--- src/rtl/fp_special_classifier_pipe.sv ---
// fp_special_classifier_pipe
//   Registered IEEE-754 operand classifier for the FP multiplier datapath.
//   Classifies operands a/b as zero/denormal/normal/inf/NaN, predicts the
//   special-case result of a*b, and presents it through a one-deep
//   valid/ready output stage. Also keeps sticky exception flags and a
//   saturating count of invalid-operation pairs.
//
//   Optional feature macro: FP_CLASS_SNAN_EN
//     defined   : NaN with man MSB == 0 is signaling and marks the pair invalid
//     undefined : all NaNs are quiet, only zero*inf is invalid
//
// Ports
//   clk, rst                 clock (rising edge), async active-high reset
//   in_valid / in_ready      operand handshake (in_ready = !out_valid || out_ready)
//   a, b                     operands {sign, exp[EXP_W], man[MAN_W]}
//   out_valid / out_ready    result handshake
//   out_a_class, out_b_class one-hot {nan, inf, denormal, normal, zero}
//   out_sign                 a.sign ^ b.sign
//   out_res_special          result code is not "none"
//   out_res_code             00 none, 01 zero, 10 inf, 11 NaN
//   out_invalid              invalid operation for this pair
//   flags_clr                synchronous clear of sticky flags and counter
//   sticky_flags             {invalid, nan_seen, inf_seen, denormal_seen}
//   invalid_cnt              saturating count of accepted invalid pairs
module fp_special_classifier_pipe #(
  parameter int unsigned EXP_W = 8,
  parameter int unsigned MAN_W = 23,
  parameter int unsigned CNT_W = 8
) (
  input  logic                   clk,
  input  logic                   rst,
  input  logic                   in_valid,
  output logic                   in_ready,
  input  logic [EXP_W+MAN_W:0]   a,
  input  logic [EXP_W+MAN_W:0]   b,
  output logic                   out_valid,
  input  logic                   out_ready,
  output logic [4:0]             out_a_class,
  output logic [4:0]             out_b_class,
  output logic                   out_sign,
  output logic                   out_res_special,
  output logic [1:0]             out_res_code,
  output logic                   out_invalid,
  input  logic                   flags_clr,
  output logic [3:0]             sticky_flags,
  output logic [CNT_W-1:0]       invalid_cnt
);

  typedef enum logic [1:0] {
    RES_NONE = 2'b00,
    RES_ZERO = 2'b01,
    RES_INF  = 2'b10,
    RES_NAN  = 2'b11
  } res_code_e;

  // One-hot class {nan, inf, denormal, normal, zero}
  function automatic logic [4:0] classify(input logic [EXP_W-1:0] e,
                                          input logic [MAN_W-1:0] m);
    logic man_nz;
    man_nz = |m;
    if (e == '0)      classify = man_nz ? 5'b00100 : 5'b00001;
    else if (e == '1) classify = man_nz ? 5'b10000 : 5'b01000;
    else              classify = 5'b00010;
  endfunction

  logic [EXP_W-1:0] a_exp, b_exp;
  logic [MAN_W-1:0] a_man, b_man;
  logic [4:0]       a_cls, b_cls;
  logic             any_nan, any_inf, any_zero, any_den, zero_inf;
  logic             pair_invalid;
  res_code_e        pair_code;
  logic             accept;

  logic             valid_q, valid_d;
  logic [4:0]       a_cls_q, a_cls_d, b_cls_q, b_cls_d;
  logic             sign_q, sign_d;
  res_code_e        code_q, code_d;
  logic             inv_q, inv_d;
  logic [3:0]       sticky_q, sticky_d;
  logic [CNT_W-1:0] cnt_q, cnt_d;

  assign a_exp = a[EXP_W+MAN_W-1:MAN_W];
  assign b_exp = b[EXP_W+MAN_W-1:MAN_W];
  assign a_man = a[MAN_W-1:0];
  assign b_man = b[MAN_W-1:0];

  assign in_ready = !valid_q || out_ready;
  assign accept   = in_valid && in_ready;

  always_comb begin
    a_cls    = classify(a_exp, a_man);
    b_cls    = classify(b_exp, b_man);
    any_nan  = a_cls[4] | b_cls[4];
    any_inf  = a_cls[3] | b_cls[3];
    any_den  = a_cls[2] | b_cls[2];
    any_zero = a_cls[0] | b_cls[0];
    zero_inf = (a_cls[0] & b_cls[3]) | (a_cls[3] & b_cls[0]);

    if (any_nan || zero_inf) pair_code = RES_NAN;
    else if (any_inf)        pair_code = RES_INF;
    else if (any_zero)       pair_code = RES_ZERO;
    else                     pair_code = RES_NONE;

`ifdef FP_CLASS_SNAN_EN
    pair_invalid = zero_inf
                 | (a_cls[4] & ~a_man[MAN_W-1])
                 | (b_cls[4] & ~b_man[MAN_W-1]);
`else
    pair_invalid = zero_inf;
`endif
  end

  always_comb begin
    valid_d  = valid_q;
    a_cls_d  = a_cls_q;
    b_cls_d  = b_cls_q;
    sign_d   = sign_q;
    code_d   = code_q;
    inv_d    = inv_q;

    if (accept) begin
      valid_d = 1'b1;
      a_cls_d = a_cls;
      b_cls_d = b_cls;
      sign_d  = a[EXP_W+MAN_W] ^ b[EXP_W+MAN_W];
      code_d  = pair_code;
      inv_d   = pair_invalid;
    end else if (out_ready) begin
      valid_d = 1'b0;
    end

    // Clear takes effect first so a same-cycle accept still lands its bits.
    sticky_d = flags_clr ? '0 : sticky_q;
    cnt_d    = flags_clr ? '0 : cnt_q;
    if (accept) begin
      sticky_d = sticky_d | {pair_invalid, any_nan, any_inf, any_den};
      if (pair_invalid && (cnt_d != '1)) cnt_d = cnt_d + 1'b1;
    end
  end

  always_ff @(posedge clk or posedge rst) begin
    if (rst) begin
      valid_q  <= 1'b0;
      a_cls_q  <= '0;
      b_cls_q  <= '0;
      sign_q   <= 1'b0;
      code_q   <= RES_NONE;
      inv_q    <= 1'b0;
      sticky_q <= '0;
      cnt_q    <= '0;
    end else begin
      valid_q  <= valid_d;
      a_cls_q  <= a_cls_d;
      b_cls_q  <= b_cls_d;
      sign_q   <= sign_d;
      code_q   <= code_d;
      inv_q    <= inv_d;
      sticky_q <= sticky_d;
      cnt_q    <= cnt_d;
    end
  end

  assign out_valid       = valid_q;
  assign out_a_class     = a_cls_q;
  assign out_b_class     = b_cls_q;
  assign out_sign        = sign_q;
  assign out_res_code    = code_q;
  assign out_res_special = (code_q != RES_NONE);
  assign out_invalid     = inv_q;
  assign sticky_flags    = sticky_q;
  assign invalid_cnt     = cnt_q;

endmodule

--- config.mk ---
export PLATFORM = ihp-sg13g2
export DESIGN_NAME = fp_special_classifier_pipe
export DESIGN_NICKNAME = d
export VERILOG_FILES = /design/src/rtl/fp_special_classifier_pipe.sv
export SDC_FILE = /design/constraint.sdc
export NUM_CORES = 1
export LEC_CHECK = 0
export ABC_CLOCK_PERIOD_IN_PS = 2360
export BUFFER_PORTS_ARGS = -buffer_cell sg13g2_buf_2
export CAP_MARGIN = 5
export CORE_MARGIN = 17
export CORE_UTILIZATION = 41
export DETAILED_ROUTE_END_ITERATION = 8
export GPL_TIMING_DRIVEN = 0
export PLACE_DENSITY = 0.79
export SKIP_CTS_REPAIR_TIMING = 1
export SLEW_MARGIN = 20
export SYNTH_ARGS = -nofsm -noshare
export SYNTH_HDL_FRONTEND = slang
export SYNTH_SLANG_ARGS = --single-unit
--- constraint.sdc ---
create_clock -name clk -period 2.36 [get_ports clk]
set_clock_uncertainty 0.2 [all_clocks]
set_input_delay 0.236 -clock clk [delete_from_list [all_inputs] [get_ports clk]]
set_output_delay 0.236 -clock clk [all_outputs]
set_load 0.02 [all_outputs]
## Yosys cells after proc, flatten, opt, wreduce, memory -nomap -nowiden

Cells that the tools add are included.

- Output and inout port bits: 29
- Word-level logic and storage cells: 50
- Bits in registers: 27

- Bitwise logic cells: 9
- Add/subtract/negate cells: 1
- Reduce and logical (&&, ||, !) cells: 11
- Mux-type cells: 18
- Equal/unequal tests: 3

Operators by type and width:

| kind | number |
|---|---|
| OR reduction 23 bit | 2 |
| two-way mux 5 bit | 6 |
| two-way mux 8 bit | 3 |
| == test 8 bit (second input constant) | 2 |
| zero test 8 bit | 2 |
| adder 8 x 1 -> 8 bit (second input constant) | 1 |
| two-way mux 4 bit | 2 |
| != test 8 bit (second input constant) | 1 |
| two-way mux 3 bit | 2 |
| OR 1 bit | 5 |
| two-way mux 2 bit | 2 |
| OR 4 bit | 1 |
| nonzero test 2 bit | 2 |
| two-way mux 1 bit | 3 |
| bitwise AND 1 bit | 2 |
| logical AND 1 bit | 2 |
| logical OR 1 bit | 2 |
| zero test 1 bit | 1 |
| bitwise XOR 1 bit | 1 |

## Depth between registers and ports, before layout

Gate-level depths: netlist of the first run.

- Word-level depth: 9
- Gate-level depth with buffers: 6
- Depth with buffers taken out: 5

## Worst setup path after synthesis of the first run

No wires, ideal clock.

- Path kind: in2reg
- From: input a[6]
- To: register cnt_q[6], in the netlist invalid_cnt[6]
- Cell stages on the path: 5
- Path slack: 0.841 ns
- Arrival time: 1.197 ns
- Cell sequence: nor4_2 > nand4_1 > or4_1 > nor4_2 > mux2_1

- Word-level cells in the longest chain between the ends: 9
- Elaborated cells between the ends (all ways): 11
- Those cells by class: mux (6); bitwise (3); reduce/logical (2)

RTL lines:

| item | RTL line | text |
|---|---|---|
| from (decl) | 34 | `input logic [EXP_W+MAN_W:0] a,` |
| OR reduction 23 bit * | 60 | `man_nz = \|m;` |
| two-way mux 5 bit (2 in series) | 62 | `else if (e == '1) classify = man_nz ? 5'b10000 : 5'b01000;` |
| two-way mux 5 bit * | 61 | `if (e == '0) classify = man_nz ? 5'b00100 : 5'b00001;` |
| bitwise AND 1 bit | 97 | `zero_inf = (a_cls[0] & b_cls[3]) \| (a_cls[3] & b_cls[0]);` |
| OR 1 bit * | 97 |  |
| logical AND 1 bit * | 137 | `if (pair_invalid && (cnt_d != '1)) cnt_d = cnt_d + 1'b1;` |
| two-way mux 8 bit * | 137 |  |
| two-way mux 8 bit * | 135 | `if (accept) begin` |
| via cnt_d[6] | 80 | `logic [CNT_W-1:0] cnt_q, cnt_d;` |
| to (signal assigned) | 159 | `cnt_q <= cnt_d;` |
| to (decl) | 80 |  |

Mark *: on every way through the listed nets, which the timed path passes. The rest lies on a longest branch.
A chain may end at the register's enable or synchronous reset.

## Worst setup path in the final report of the first run

- From: input in_valid
- To: register cnt_q[2], in the netlist invalid_cnt[2]

- Word-level cells in the longest chain between the ends: 2

RTL lines:

| item | RTL line | text |
|---|---|---|
| from (decl) | 32 | `input logic in_valid,` |
| logical AND 1 bit | 88 | `assign accept = in_valid && in_ready;` |
| two-way mux 8 bit | 135 |  |
| via cnt_d[2] | 80 |  |

The timed path passes the listed nets, and every way through them passes these cells.

==> out/summary.txt, run 1 <==
overall power - 898 uW
# diodes - 0
crit-path cells - dlygate4sd3_1 > buf_2 > nand2_1 > buf_1 > buf_1 > a21oi_1 > nand4_1 > xnor2_1
Main synth FF type - dfrbpq_1
vias in the first global route - 1729
post-route clock period utilization - 72.6%
Final Hold Vio Count - 0
max-cap check violation count - 0
Synth Area per Inst - 16.4 sq um
clk root buf - buf_4
Req. time, crit path - 2.23 ns
crit path DAT - 1.59 ns
CP Launch Type - input pin
H-tree depth - 2
initial antenna violation count - 0
Max Slew Vio Count - 0
Setup WS pre-CTS - 0.595 ns
Setup crit end kind - flop
drt drc - 0
Synth warnings - 1
I/O pin count - 98
pins over their fanout limit - 0
Via density - 5.62
RSZ-0062 raised after global routing - no
CTS Buf Count - 5
Non-Filler Instances - 278
Max-slew headroom - 85.1%
Tapcells - 0
Yosys reg bits - 27
first-pass GRT wire length - 11200 um
sequential-to-total area share from yosys stat - 48.2%
synth top area cells - dfrbpq_1, and4_1, o21ai_1
Netlist cell types - 24
pin count of the biggest net entering global routing - 9
routed length per instance - 25.9 um
Leakage - 183 nW
routed via count - 1561
CTS tree - built
share of layout cells above drive strength 1 - 38.5%
syn_nets - 236
Finish-stage setup viols - 0
Die H - 116 um
# rows - 21
Slew @ Worst Pin - 0.375 ns
placed insts - 271
antenna viol nets, final - 0
post-DP HPWL - 6160 um
port bufs - 97
Yosys top cell area share - 48.2%
most frequent CP cell - buf_1
Final Cell Area - 0.00377 sq mm
total wire length - 7210 um
CTS sink count - 27
Max Clock Freq - 583 MHz
maximum root-to-sink buffer count - 2
outcome - completed
Die Footprint - 0.0134 sq mm
Hold Crit Class - input pin to flop
mapped cell area - 0.00275 sq mm
router iterations before antenna repair - 4
overflow left after global routing - 0
placed inst area - 0.00368 sq mm
CP max stage delay - 0.34 ns
dominant cell type by area after synthesis - dfrbpq_1
starting density of the core - 42.6%
setup_tns - 0 ns
Area growth syn-to-layout - 37.3%
Final Core Density - 58.6%
synth cell count leaders - dfrbpq_1, o21ai_1, nand2_1
WHS - 0.0463 ns
core area - 0.00644 sq mm
crit path kind - input pin to flop
DRT iter0 DRCs - 91
Mapped Cells - 167
worst-path maximum fanout - 8
count leader, synth - dfrbpq_1
PnR worst setup slack - 0.646 ns
GPL Wtd Cong - 0.622
pwr dens - 238 mW/mm^2
gr usage total - 7.51%
DIE WIDTH - 116 um
fin nets - 348
Final min period - 1.71 ns
CTS clk-pin slew, worst paths - 0.05 ns
Max IR drop VDD - 1.09 mV
worst skew pair latency - 0.20 ns
Worst path slowest cell - dlygate4sd3_1
[report_power, final]
| group | total (mW) | internal [mW] | switching, mW |
|---|---|---|---|
| clock | 0.173 | 0.0796 | 0.0936 |
| sequential | 0.630 | 0.626 | 0.00364 |
| combinational | 0.0954 | 0.0489 | 0.0465 |
| total | 0.898 | 0.754 | 0.144 |
[flip-flops by register name (all words and copies together), names as in the netlist]
name	count
invalid_cnt	8
out_a_class	5
out_b_class	5
sticky_flags	4
out_res_code	2
out_invalid	1
out_sign	1
out_valid	1
[final timing paths]
| path | from | to | slack [ns] | depth (start not counted) |
|---|---|---|---|---|
| setup / recovery | in_valid | invalid_cnt[2]$_DFF_PP0_ | 0.65 | 8 |
| hold / removal | b[31] | out_sign$_DFFE_PP0P_ | 0.05 | 3 |
| setup reg to reg | out_valid$_DFFE_PP0P_ | invalid_cnt[2]$_DFF_PP0_ | 0.82 | 7 |
| hold reg to reg | out_sign$_DFFE_PP0P_ | out_sign$_DFFE_PP0P_ | 0.08 | 2 |
| max in group asynchronous | rst | sticky_flags[2]$_DFF_PP0_ | 1.18 | 5 |
| min in group asynchronous | rst | out_res_code[0]$_DFFE_PP0P_ | 0.22 | 3 |
[per-layer routing]
layer	global-route usage [%]	wire length, um	vias up	part of all wire, %
Metal3	12.9	3680	12	51
Metal5	0	0	-	0
Metal4	0	68	0	0.94
Metal1	-	-	856	-
Metal2	17.7	3460	693	48
[layout make-up]
class,instances,area (sq um)
inverter,13,70.8
multi-input combinational,123,1320
clock buffer,5,72.6
fill,372,2670
sequential,27,1320
clock inverter,1,5.44
buffer,4,29.0
timing repair buffer,105,947
[critical path: cells and delay by family]
family,cells,cell delay (ns)
buf+inv,4,0.69
simple gates,2,0.28
compound gates,1,0.27
xor+xnor,1,0.12
[logic make-up (layout without fill, tap and decap cells)]
logic type / count (synthesis) / count (layout) / synth area share [%]
compound gates: 26 / 26 / 9.52
xor+xnor: 3 / 3 / 1.59
buf+inv: 17 / 128 / 3.64
flops: 27 / 27 / 48.2
mux: 4 / 4 / 2.64
simple gates: 90 / 90 / 34.4
[cells in the final DEF, fill, tap and decap left out, drive strengths merged, types with 2 or more instances in the layout]
cell type  Yosys  final
nor2           8      8
a21o           5      5
nor2b          4      4
nand2b         5      5
buf            4    113
o21ai         15     15
and2           8      8
or4            2      2
xnor2          3      3
dfrbpq        27     27
inv           13     14
nand2         14     14
nand4          8      8
nor3           5      5
a21oi          4      4
nand3          7      7
and4          10     10
nor4          17     17
mux2           4      4
Power figures use the tool's default switching activity.
==> run 2: changes to the inputs <==
--- a/config.mk
+++ b/config.mk
@@ -5,14 +5,14 @@
 export SDC_FILE = /design/constraint.sdc
 export NUM_CORES = 1
 export LEC_CHECK = 0
-export ABC_CLOCK_PERIOD_IN_PS = 2360
+export ABC_CLOCK_PERIOD_IN_PS = 1400
 export BUFFER_PORTS_ARGS = -buffer_cell sg13g2_buf_2
 export CAP_MARGIN = 5
 export CORE_MARGIN = 17
 export CORE_UTILIZATION = 41
 export DETAILED_ROUTE_END_ITERATION = 8
 export GPL_TIMING_DRIVEN = 0
-export PLACE_DENSITY = 0.79
+export PLACE_DENSITY = 0.82
 export SKIP_CTS_REPAIR_TIMING = 1
 export SLEW_MARGIN = 20
 export SYNTH_ARGS = -nofsm -noshare
==> constraint.sdc (replaced) <==
create_clock -name clk -period 1.4 [get_ports clk]
set_clock_uncertainty 0.2 [all_clocks]
set_input_delay 0.14 -clock clk [delete_from_list [all_inputs] [get_ports clk]]
set_output_delay 0.14 -clock clk [all_outputs]
set_load 0.02 [all_outputs]
==> run 2 against run 1 <==
The flow now finishes with violations (negative hold slack). Power is 70% higher. Sequential cell count unchanged. Routed wire length increased by 1.2%. Setup slack got worse by 0.57 ns. Sequential share of layout area shrank 2.2 points. Sequential power grew 68%. Clock power up 64%. Utilization grew 4.0 points. Non-clock buffer count is 8 higher. Cell count grew 2.9%. Combinational power is 88% higher. Global-route usage decreased by 0.24 points.
==> out/summary.txt, run 2 (synthesis results as in run 1) <==
Die Footprint - 0.0134 sq mm (unchanged)
outcome - finished, violations left (was completed)
Leakage - 175 nW (was 183 nW)
Slew @ Worst Pin - 0.276 ns (was 0.375 ns)
crit path kind - input pin to flop (unchanged)
clk root buf - buf_4 (unchanged)
Clock Power Share - 18.6% (was 19.3%)
worst-path maximum fanout - 5 (was 8)
router iterations before antenna repair - 4 (unchanged)
sw frac - 15.9% (was 16.0%)
Tapcells - 0 (unchanged)
Area growth syn-to-layout - 46.7% (was 37.3%)
Finish-stage setup viols - 0 (unchanged)
max-cap check violation count - 0 (unchanged)
CTS Buf Count - 5 (unchanged)
overflow left after global routing - 0 (unchanged)
initial antenna violation count - 0 (unchanged)
GPL Wtd Cong - 0.627 (was 0.622)
failing checks - negative hold slack
CTS tree - built (unchanged)
FF-to-FF path depth - 5 (was 7)
drt drc - 0 (unchanged)
Internal - 1.28 mW (was 754 uW)
Reg power frac - 69.6% (was 70.1%)
Fill cells - 336 (was 372)
routed length per instance - 25.5 um (was 25.9 um)
Final Hold Vio Count - 1 (was 0)
CP top delay family - simple AND/OR/NAND/NOR gates (was buffers and inverters)
Worst Hold Depth - 3 (unchanged)
max reg flops - 8 (unchanged)
RSZ-0062 raised after global routing - no (unchanged)
FF+latch area - 0.00132 sq mm (unchanged)
DIE WIDTH - 116 um (unchanged)
Buf/Inv on CP - 2 (was 4)
port bufs - 97 (unchanged)
commonest non-fill, non-tap cell in the layout - buf_2 (unchanged)
multi-input combinational cell area - 0.00147 sq mm (was 0.00132 sq mm)
pins over their fanout limit - 0 (unchanged)
Via density - 5.59 (was 5.62)
CTS sink count - 27 (unchanged)
DRT iter0 DRCs - 80 (was 91)
starting density of the core - 42.6% (unchanged)
most frequent cells in the layout - buf_2, dfrbpq_1, nor4_2 (was buf_2, dfrbpq_1, o21ai_1)
uppermost layer routed - Metal4 (unchanged)
Max-slew headroom - 89.0% (was 85.1%)
core area - 0.00644 sq mm (unchanged)
# diodes - 0 (unchanged)
post-DP HPWL - 6050 um (was 6160 um)
routed wl Metal3 - 3640 um (was 3680 um)
CTS clk-pin slew, worst paths - 0.05 ns (about the same)
Worst path slowest cell - nor4_2 (was dlygate4sd3_1)
# rows - 21 (unchanged)
PnR worst setup slack - 0.0797 ns (was 0.646 ns)
WL Metal4 - 36 um (was 68 um)
Max Slew Vio Count - 0 (unchanged)
Max Clock Freq - 757 MHz
Setup crit end kind - flop (unchanged)
crit path DAT - 1.20 ns (was 1.59 ns)
most frequent CP cell - nor4_2 (was buf_1)
crit-path cells - buf_2 > nor4_2 > nand4_1 > buf_4 > nor4_2 > nand3_1 > mux2_1 (was dlygate4sd3_1 > buf_2 > nand2_1 > buf_1 > buf_1 > a21oi_1 > nand4_1 > xnor2_1)
vias in the first global route - 1777 (was 1729)
Comb power frac - 11.8% (was 10.6%)
Setup WS pre-CTS - -0.237 ns (was 0.595 ns)
pin count of the biggest net entering global routing - 9 (unchanged)
total wire length - 7300 um (was 7210 um)
stages on the worst setup path - 7 (was 8)
maximum root-to-sink buffer count - 2 (unchanged)
post-route clock period utilization - 94.3%
WHS - -0.00303 ns (was 0.0463 ns)
gr usage total - 7.27% (was 7.51%)
pwr dens - 379 mW/mm^2 (was 238 mW/mm^2)
CP Launch Type - input pin (unchanged)
routed via count - 1598 (was 1561)
I/O pin count - 98 (unchanged)
fin nets - 356 (was 348)
share of layout cells above drive strength 1 - 44.8% (was 38.5%)
CP max stage delay - 0.26 ns (was 0.34 ns)
worst skew pair latency - 0.20 ns (about the same)
DRT Metal2 WL - 3620 um (was 3460 um)
Die H - 116 um (unchanged)
Hold Crit Class - input pin to flop (unchanged)
H-tree depth - 2 (unchanged)
first-pass GRT wire length - 11100 um (was 11200 um)
P_sw - 243 uW (was 144 uW)
Final min period - 1.32 ns
Req. time, crit path - 1.28 ns (was 2.23 ns)
antenna viol nets, final - 0 (unchanged)
Max IR drop VDD - 2.12 mV (was 1.09 mV)
run 2: final timing paths:
kind	from	end	slack, ns
max in group asynchronous	rst	out_b_class[3]$_DFFE_PP0P_	0.65
min in group asynchronous	rst	out_res_code[1]$_DFFE_PP0P_	0.21
worst min register to register	out_sign$_DFFE_PP0P_	out_sign$_DFFE_PP0P_	0.09
worst max register to register	invalid_cnt[2]$_DFF_PP0_	invalid_cnt[1]$_DFF_PP0_	0.14
worst min-delay path	flags_clr	invalid_cnt[6]$_DFF_PP0_	-0.003
worst max-delay path	a[6]	invalid_cnt[4]$_DFF_PP0_	0.08
run 2: power by group through the flow:
stage	registers (mW)	logic, mW	clock network (mW)
2_1_floorplan	1.08	0.0469	0
4_1_cts	1.06	0.161	0.291
6_report	1.06	0.179	0.284
3_5_place_dp	1.08	0.160	0
3_3_place_gp	1.08	0.151	0
5_1_grt	1.06	0.196	0.321
run 2: metal layers:
layer | GRT usage, % | vias up
Metal5 | 0 | -
Metal4 | 0 | 0
Metal3 | 12.8 | 14
Metal2 | 16.8 | 713
Metal1 | - | 871
run 2: worst register-to-register path: stages (launching register included):
cell,delay [ns]
dfrbpq_1,0.21
and4_1,0.11
and2_1,0.10
a21oi_1,0.16
nand4_1,0.21
mux2_1,0.17
run 2: per-stage QoR:
step	instance area [sq um]	power [mW]	instances	utilization [%]	TNS, ns
6_report	4030	1.53	286	62.6	0
5_1_grt	4030	1.58	286	62.6	0
4_1_cts	3790	1.51	278	58.9	-0.335
3_5_place_dp	3720	1.24	272	57.7	-2.51
3_3_place_gp	3660	1.23	264	56.8	-2.41
2_1_floorplan	2780	1.13	167	-	0
run 2: cell type report:
cell class                      instances  area share (%)
Multi-Input combinational cell        123            36.5
Sequential cell                        27            32.8
Timing Repair Buffer                  113            26.2
Clock buffer                            5            1.80
Inverter                               13            1.76
Buffer                                  4           0.721
Clock inverter                          1           0.135
==> run 3: changes to the inputs <==
--- a/config.mk
+++ b/config.mk
@@ -5,14 +5,14 @@
 export SDC_FILE = /design/constraint.sdc
 export NUM_CORES = 1
 export LEC_CHECK = 0
-export ABC_CLOCK_PERIOD_IN_PS = 1400
+export ABC_CLOCK_PERIOD_IN_PS = 1300
 export BUFFER_PORTS_ARGS = -buffer_cell sg13g2_buf_2
 export CAP_MARGIN = 5
 export CORE_MARGIN = 17
-export CORE_UTILIZATION = 41
+export CORE_UTILIZATION = 46
 export DETAILED_ROUTE_END_ITERATION = 8
 export GPL_TIMING_DRIVEN = 0
-export PLACE_DENSITY = 0.82
+export PLACE_DENSITY = 0.87
 export SKIP_CTS_REPAIR_TIMING = 1
 export SLEW_MARGIN = 20
 export SYNTH_ARGS = -nofsm -noshare
==> constraint.sdc (replaced) <==
create_clock -name clk -period 1.3 [get_ports clk]
set_clock_uncertainty 0.2 [all_clocks]
set_input_delay 0.13 -clock clk [delete_from_list [all_inputs] [get_ports clk]]
set_output_delay 0.13 -clock clk [all_outputs]
set_load 0.02 [all_outputs]
==> run 3 against run 2 <==
The run ends with negative setup slack unresolved. Final area rose by 5.5%. Combinational power up 17%. Routed wire length grew 11%. Worst hold slack improved by 0.018 ns.
==> out/summary.txt, run 3 (synthesis results as in run 1) <==
outcome - finished, violations left (unchanged)
failing checks - negative setup slack (was negative hold slack)
Max IR drop VDD - 2.45 mV (was 2.12 mV)
overall power - 1.67 mW (was 1.53 mW)
Via density - 5.78 (was 5.59)
Req. time, crit path - 1.19 ns (was 1.28 ns)
total wire length - 8100 um (was 7300 um)
max-cap check violation count - 0 (unchanged)
placed insts - 271 (was 272)
vias in the first global route - 1774 (was 1777)
clk root buf - buf_4 (unchanged)
Die Footprint - 0.0124 sq mm (was 0.0134 sq mm)
Die H - 111 um (was 116 um)
router iterations before antenna repair - 4 (unchanged)
GPL Wtd Cong - 0.600 (was 0.627)
maximum root-to-sink buffer count - 2 (unchanged)
share of layout cells above drive strength 1 - 44.9% (was 44.8%)
overflow left after global routing - 0 (unchanged)
CP Launch Type - input pin (unchanged)
Tapcells - 0 (unchanged)
initial antenna violation count - 0 (unchanged)
# diodes - 0 (unchanged)
Finish-stage setup viols - 10 (was 0)
Slew @ Worst Pin - 0.223 ns (was 0.276 ns)
crit path DAT - 1.22 ns (was 1.20 ns)
port bufs - 97 (unchanged)
routed via count - 1752 (was 1598)
# rows - 19 (was 21)
DIE WIDTH - 111 um (was 116 um)
Max-slew headroom - 91.1% (was 89.0%)
starting density of the core - 49.8% (was 42.6%)
pwr dens - 393 mW/mm^2 (was 379 mW/mm^2)
first-pass GRT wire length - 11400 um (was 11100 um)
CTS tree - built (unchanged)
WHS - 0.0148 ns (was -0.00303 ns)
Area growth syn-to-layout - 54.7% (was 46.7%)
commonest non-fill, non-tap cell in the layout - buf_2 (unchanged)
PnR worst setup slack - -0.0315 ns (was 0.0797 ns)
Leakage - 110 nW (was 175 nW)
pin count of the biggest net entering global routing - 9 (unchanged)
max reg flops - 8 (unchanged)
RSZ-0062 raised after global routing - yes (was no)
Setup crit end kind - flop (unchanged)
Final Cell Area - 0.00425 sq mm (was 0.00403 sq mm)
H-tree depth - 2 (unchanged)
DRT iter0 DRCs - 134 (was 80)
I/O pin count - 98 (unchanged)
CTS sink count - 27 (unchanged)
gr usage total - 8.31% (was 7.27%)
setup_tns - -0.129 ns (was 0 ns)
Setup WS pre-CTS - -0.337 ns (was -0.237 ns)
CTS clk-pin slew, worst paths - 0.05 ns (about the same)
Max Slew Vio Count - 0 (unchanged)
Final Hold Vio Count - 0 (was 1)
Non-Filler Instances - 303 (was 286)
core area - 0.00552 sq mm (was 0.00644 sq mm)
worst-path maximum fanout - 5 (unchanged)
Final Core Density - 77.0% (was 62.6%)
Final min period - 1.33 ns
Max Clock Freq - 751 MHz
drt drc - 0 (unchanged)
antenna viol nets, final - 0 (unchanged)
CTS Buf Count - 5 (unchanged)
most frequent cells in the layout - buf_2, dfrbpq_1, buf_1 (was buf_2, dfrbpq_1, nor4_2)
post-route clock period utilization - 102%
pins over their fanout limit - 0 (unchanged)
fin nets - 373 (was 356)
post-DP HPWL - 6230 um (was 6050 um)
worst skew pair latency - 0.20 ns (about the same)
crit path kind - input pin to flop (unchanged)
routed length per instance - 26.7 um (was 25.5 um)
Hold Crit Class - input pin to flop (unchanged)
placed inst area - 0.00372 sq mm (unchanged)
-- run 3: cell count changes in the layout (fill, tap and decap cells not counted), sizes merged --
cell / before / now
buf: 118 / 133
dlygate4sd3: 4 / 6
-- run 3: power by group --
group          switching (mW)  internal, mW
registers             0.00668          1.14
logic                  0.0971         0.112
clock network           0.171         0.145
-- run 3: area by class of cell --
type	instances	area, sq um
buffer	4	32.7
sequential	27	1320
fill	235	1270
clock buffer	5	72.6
clock inverter	1	5.44
multi-input combinational	123	1500
timing repair buffer	130	1250
inverter	13	70.8
-- run 3: worst max-delay path, cell delays in order --
cell     delay, ns
buf_2         0.06
nor4_2        0.16
nand4_1       0.14
buf_4         0.12
or4_1         0.23
buf_2         0.10
nor3_2        0.11
mux2_1        0.18
-- run 3: per-layer routing --
layer	GRT usage, %	wire [um]	share of wire (%)	vias to the layer above
Metal5	0	0	0	-
Metal2	19.8	4110	51	792
Metal4	0	336	4.1	0
Metal3	14.1	3660	45	53
Metal1	-	-	-	907
-- run 3: path summary, 6_finish.rpt --
path	to	startpoint	cells past startpoint	slack, ns
max	invalid_cnt[5]$_DFF_PP0_	a[0]	8	-0.03
min	sticky_flags[3]$_DFF_PP0_	flags_clr	3	0.01
max reg2reg	invalid_cnt[1]$_DFF_PP0_	out_valid$_DFFE_PP0P_	7	0
min reg2reg	out_sign$_DFFE_PP0P_	out_sign$_DFFE_PP0P_	2	0.08
max in group asynchronous	out_a_class[2]$_DFFE_PP0P_	rst	4	0.45
min in group asynchronous	out_b_class[1]$_DFFE_PP0P_	rst	3	0.15
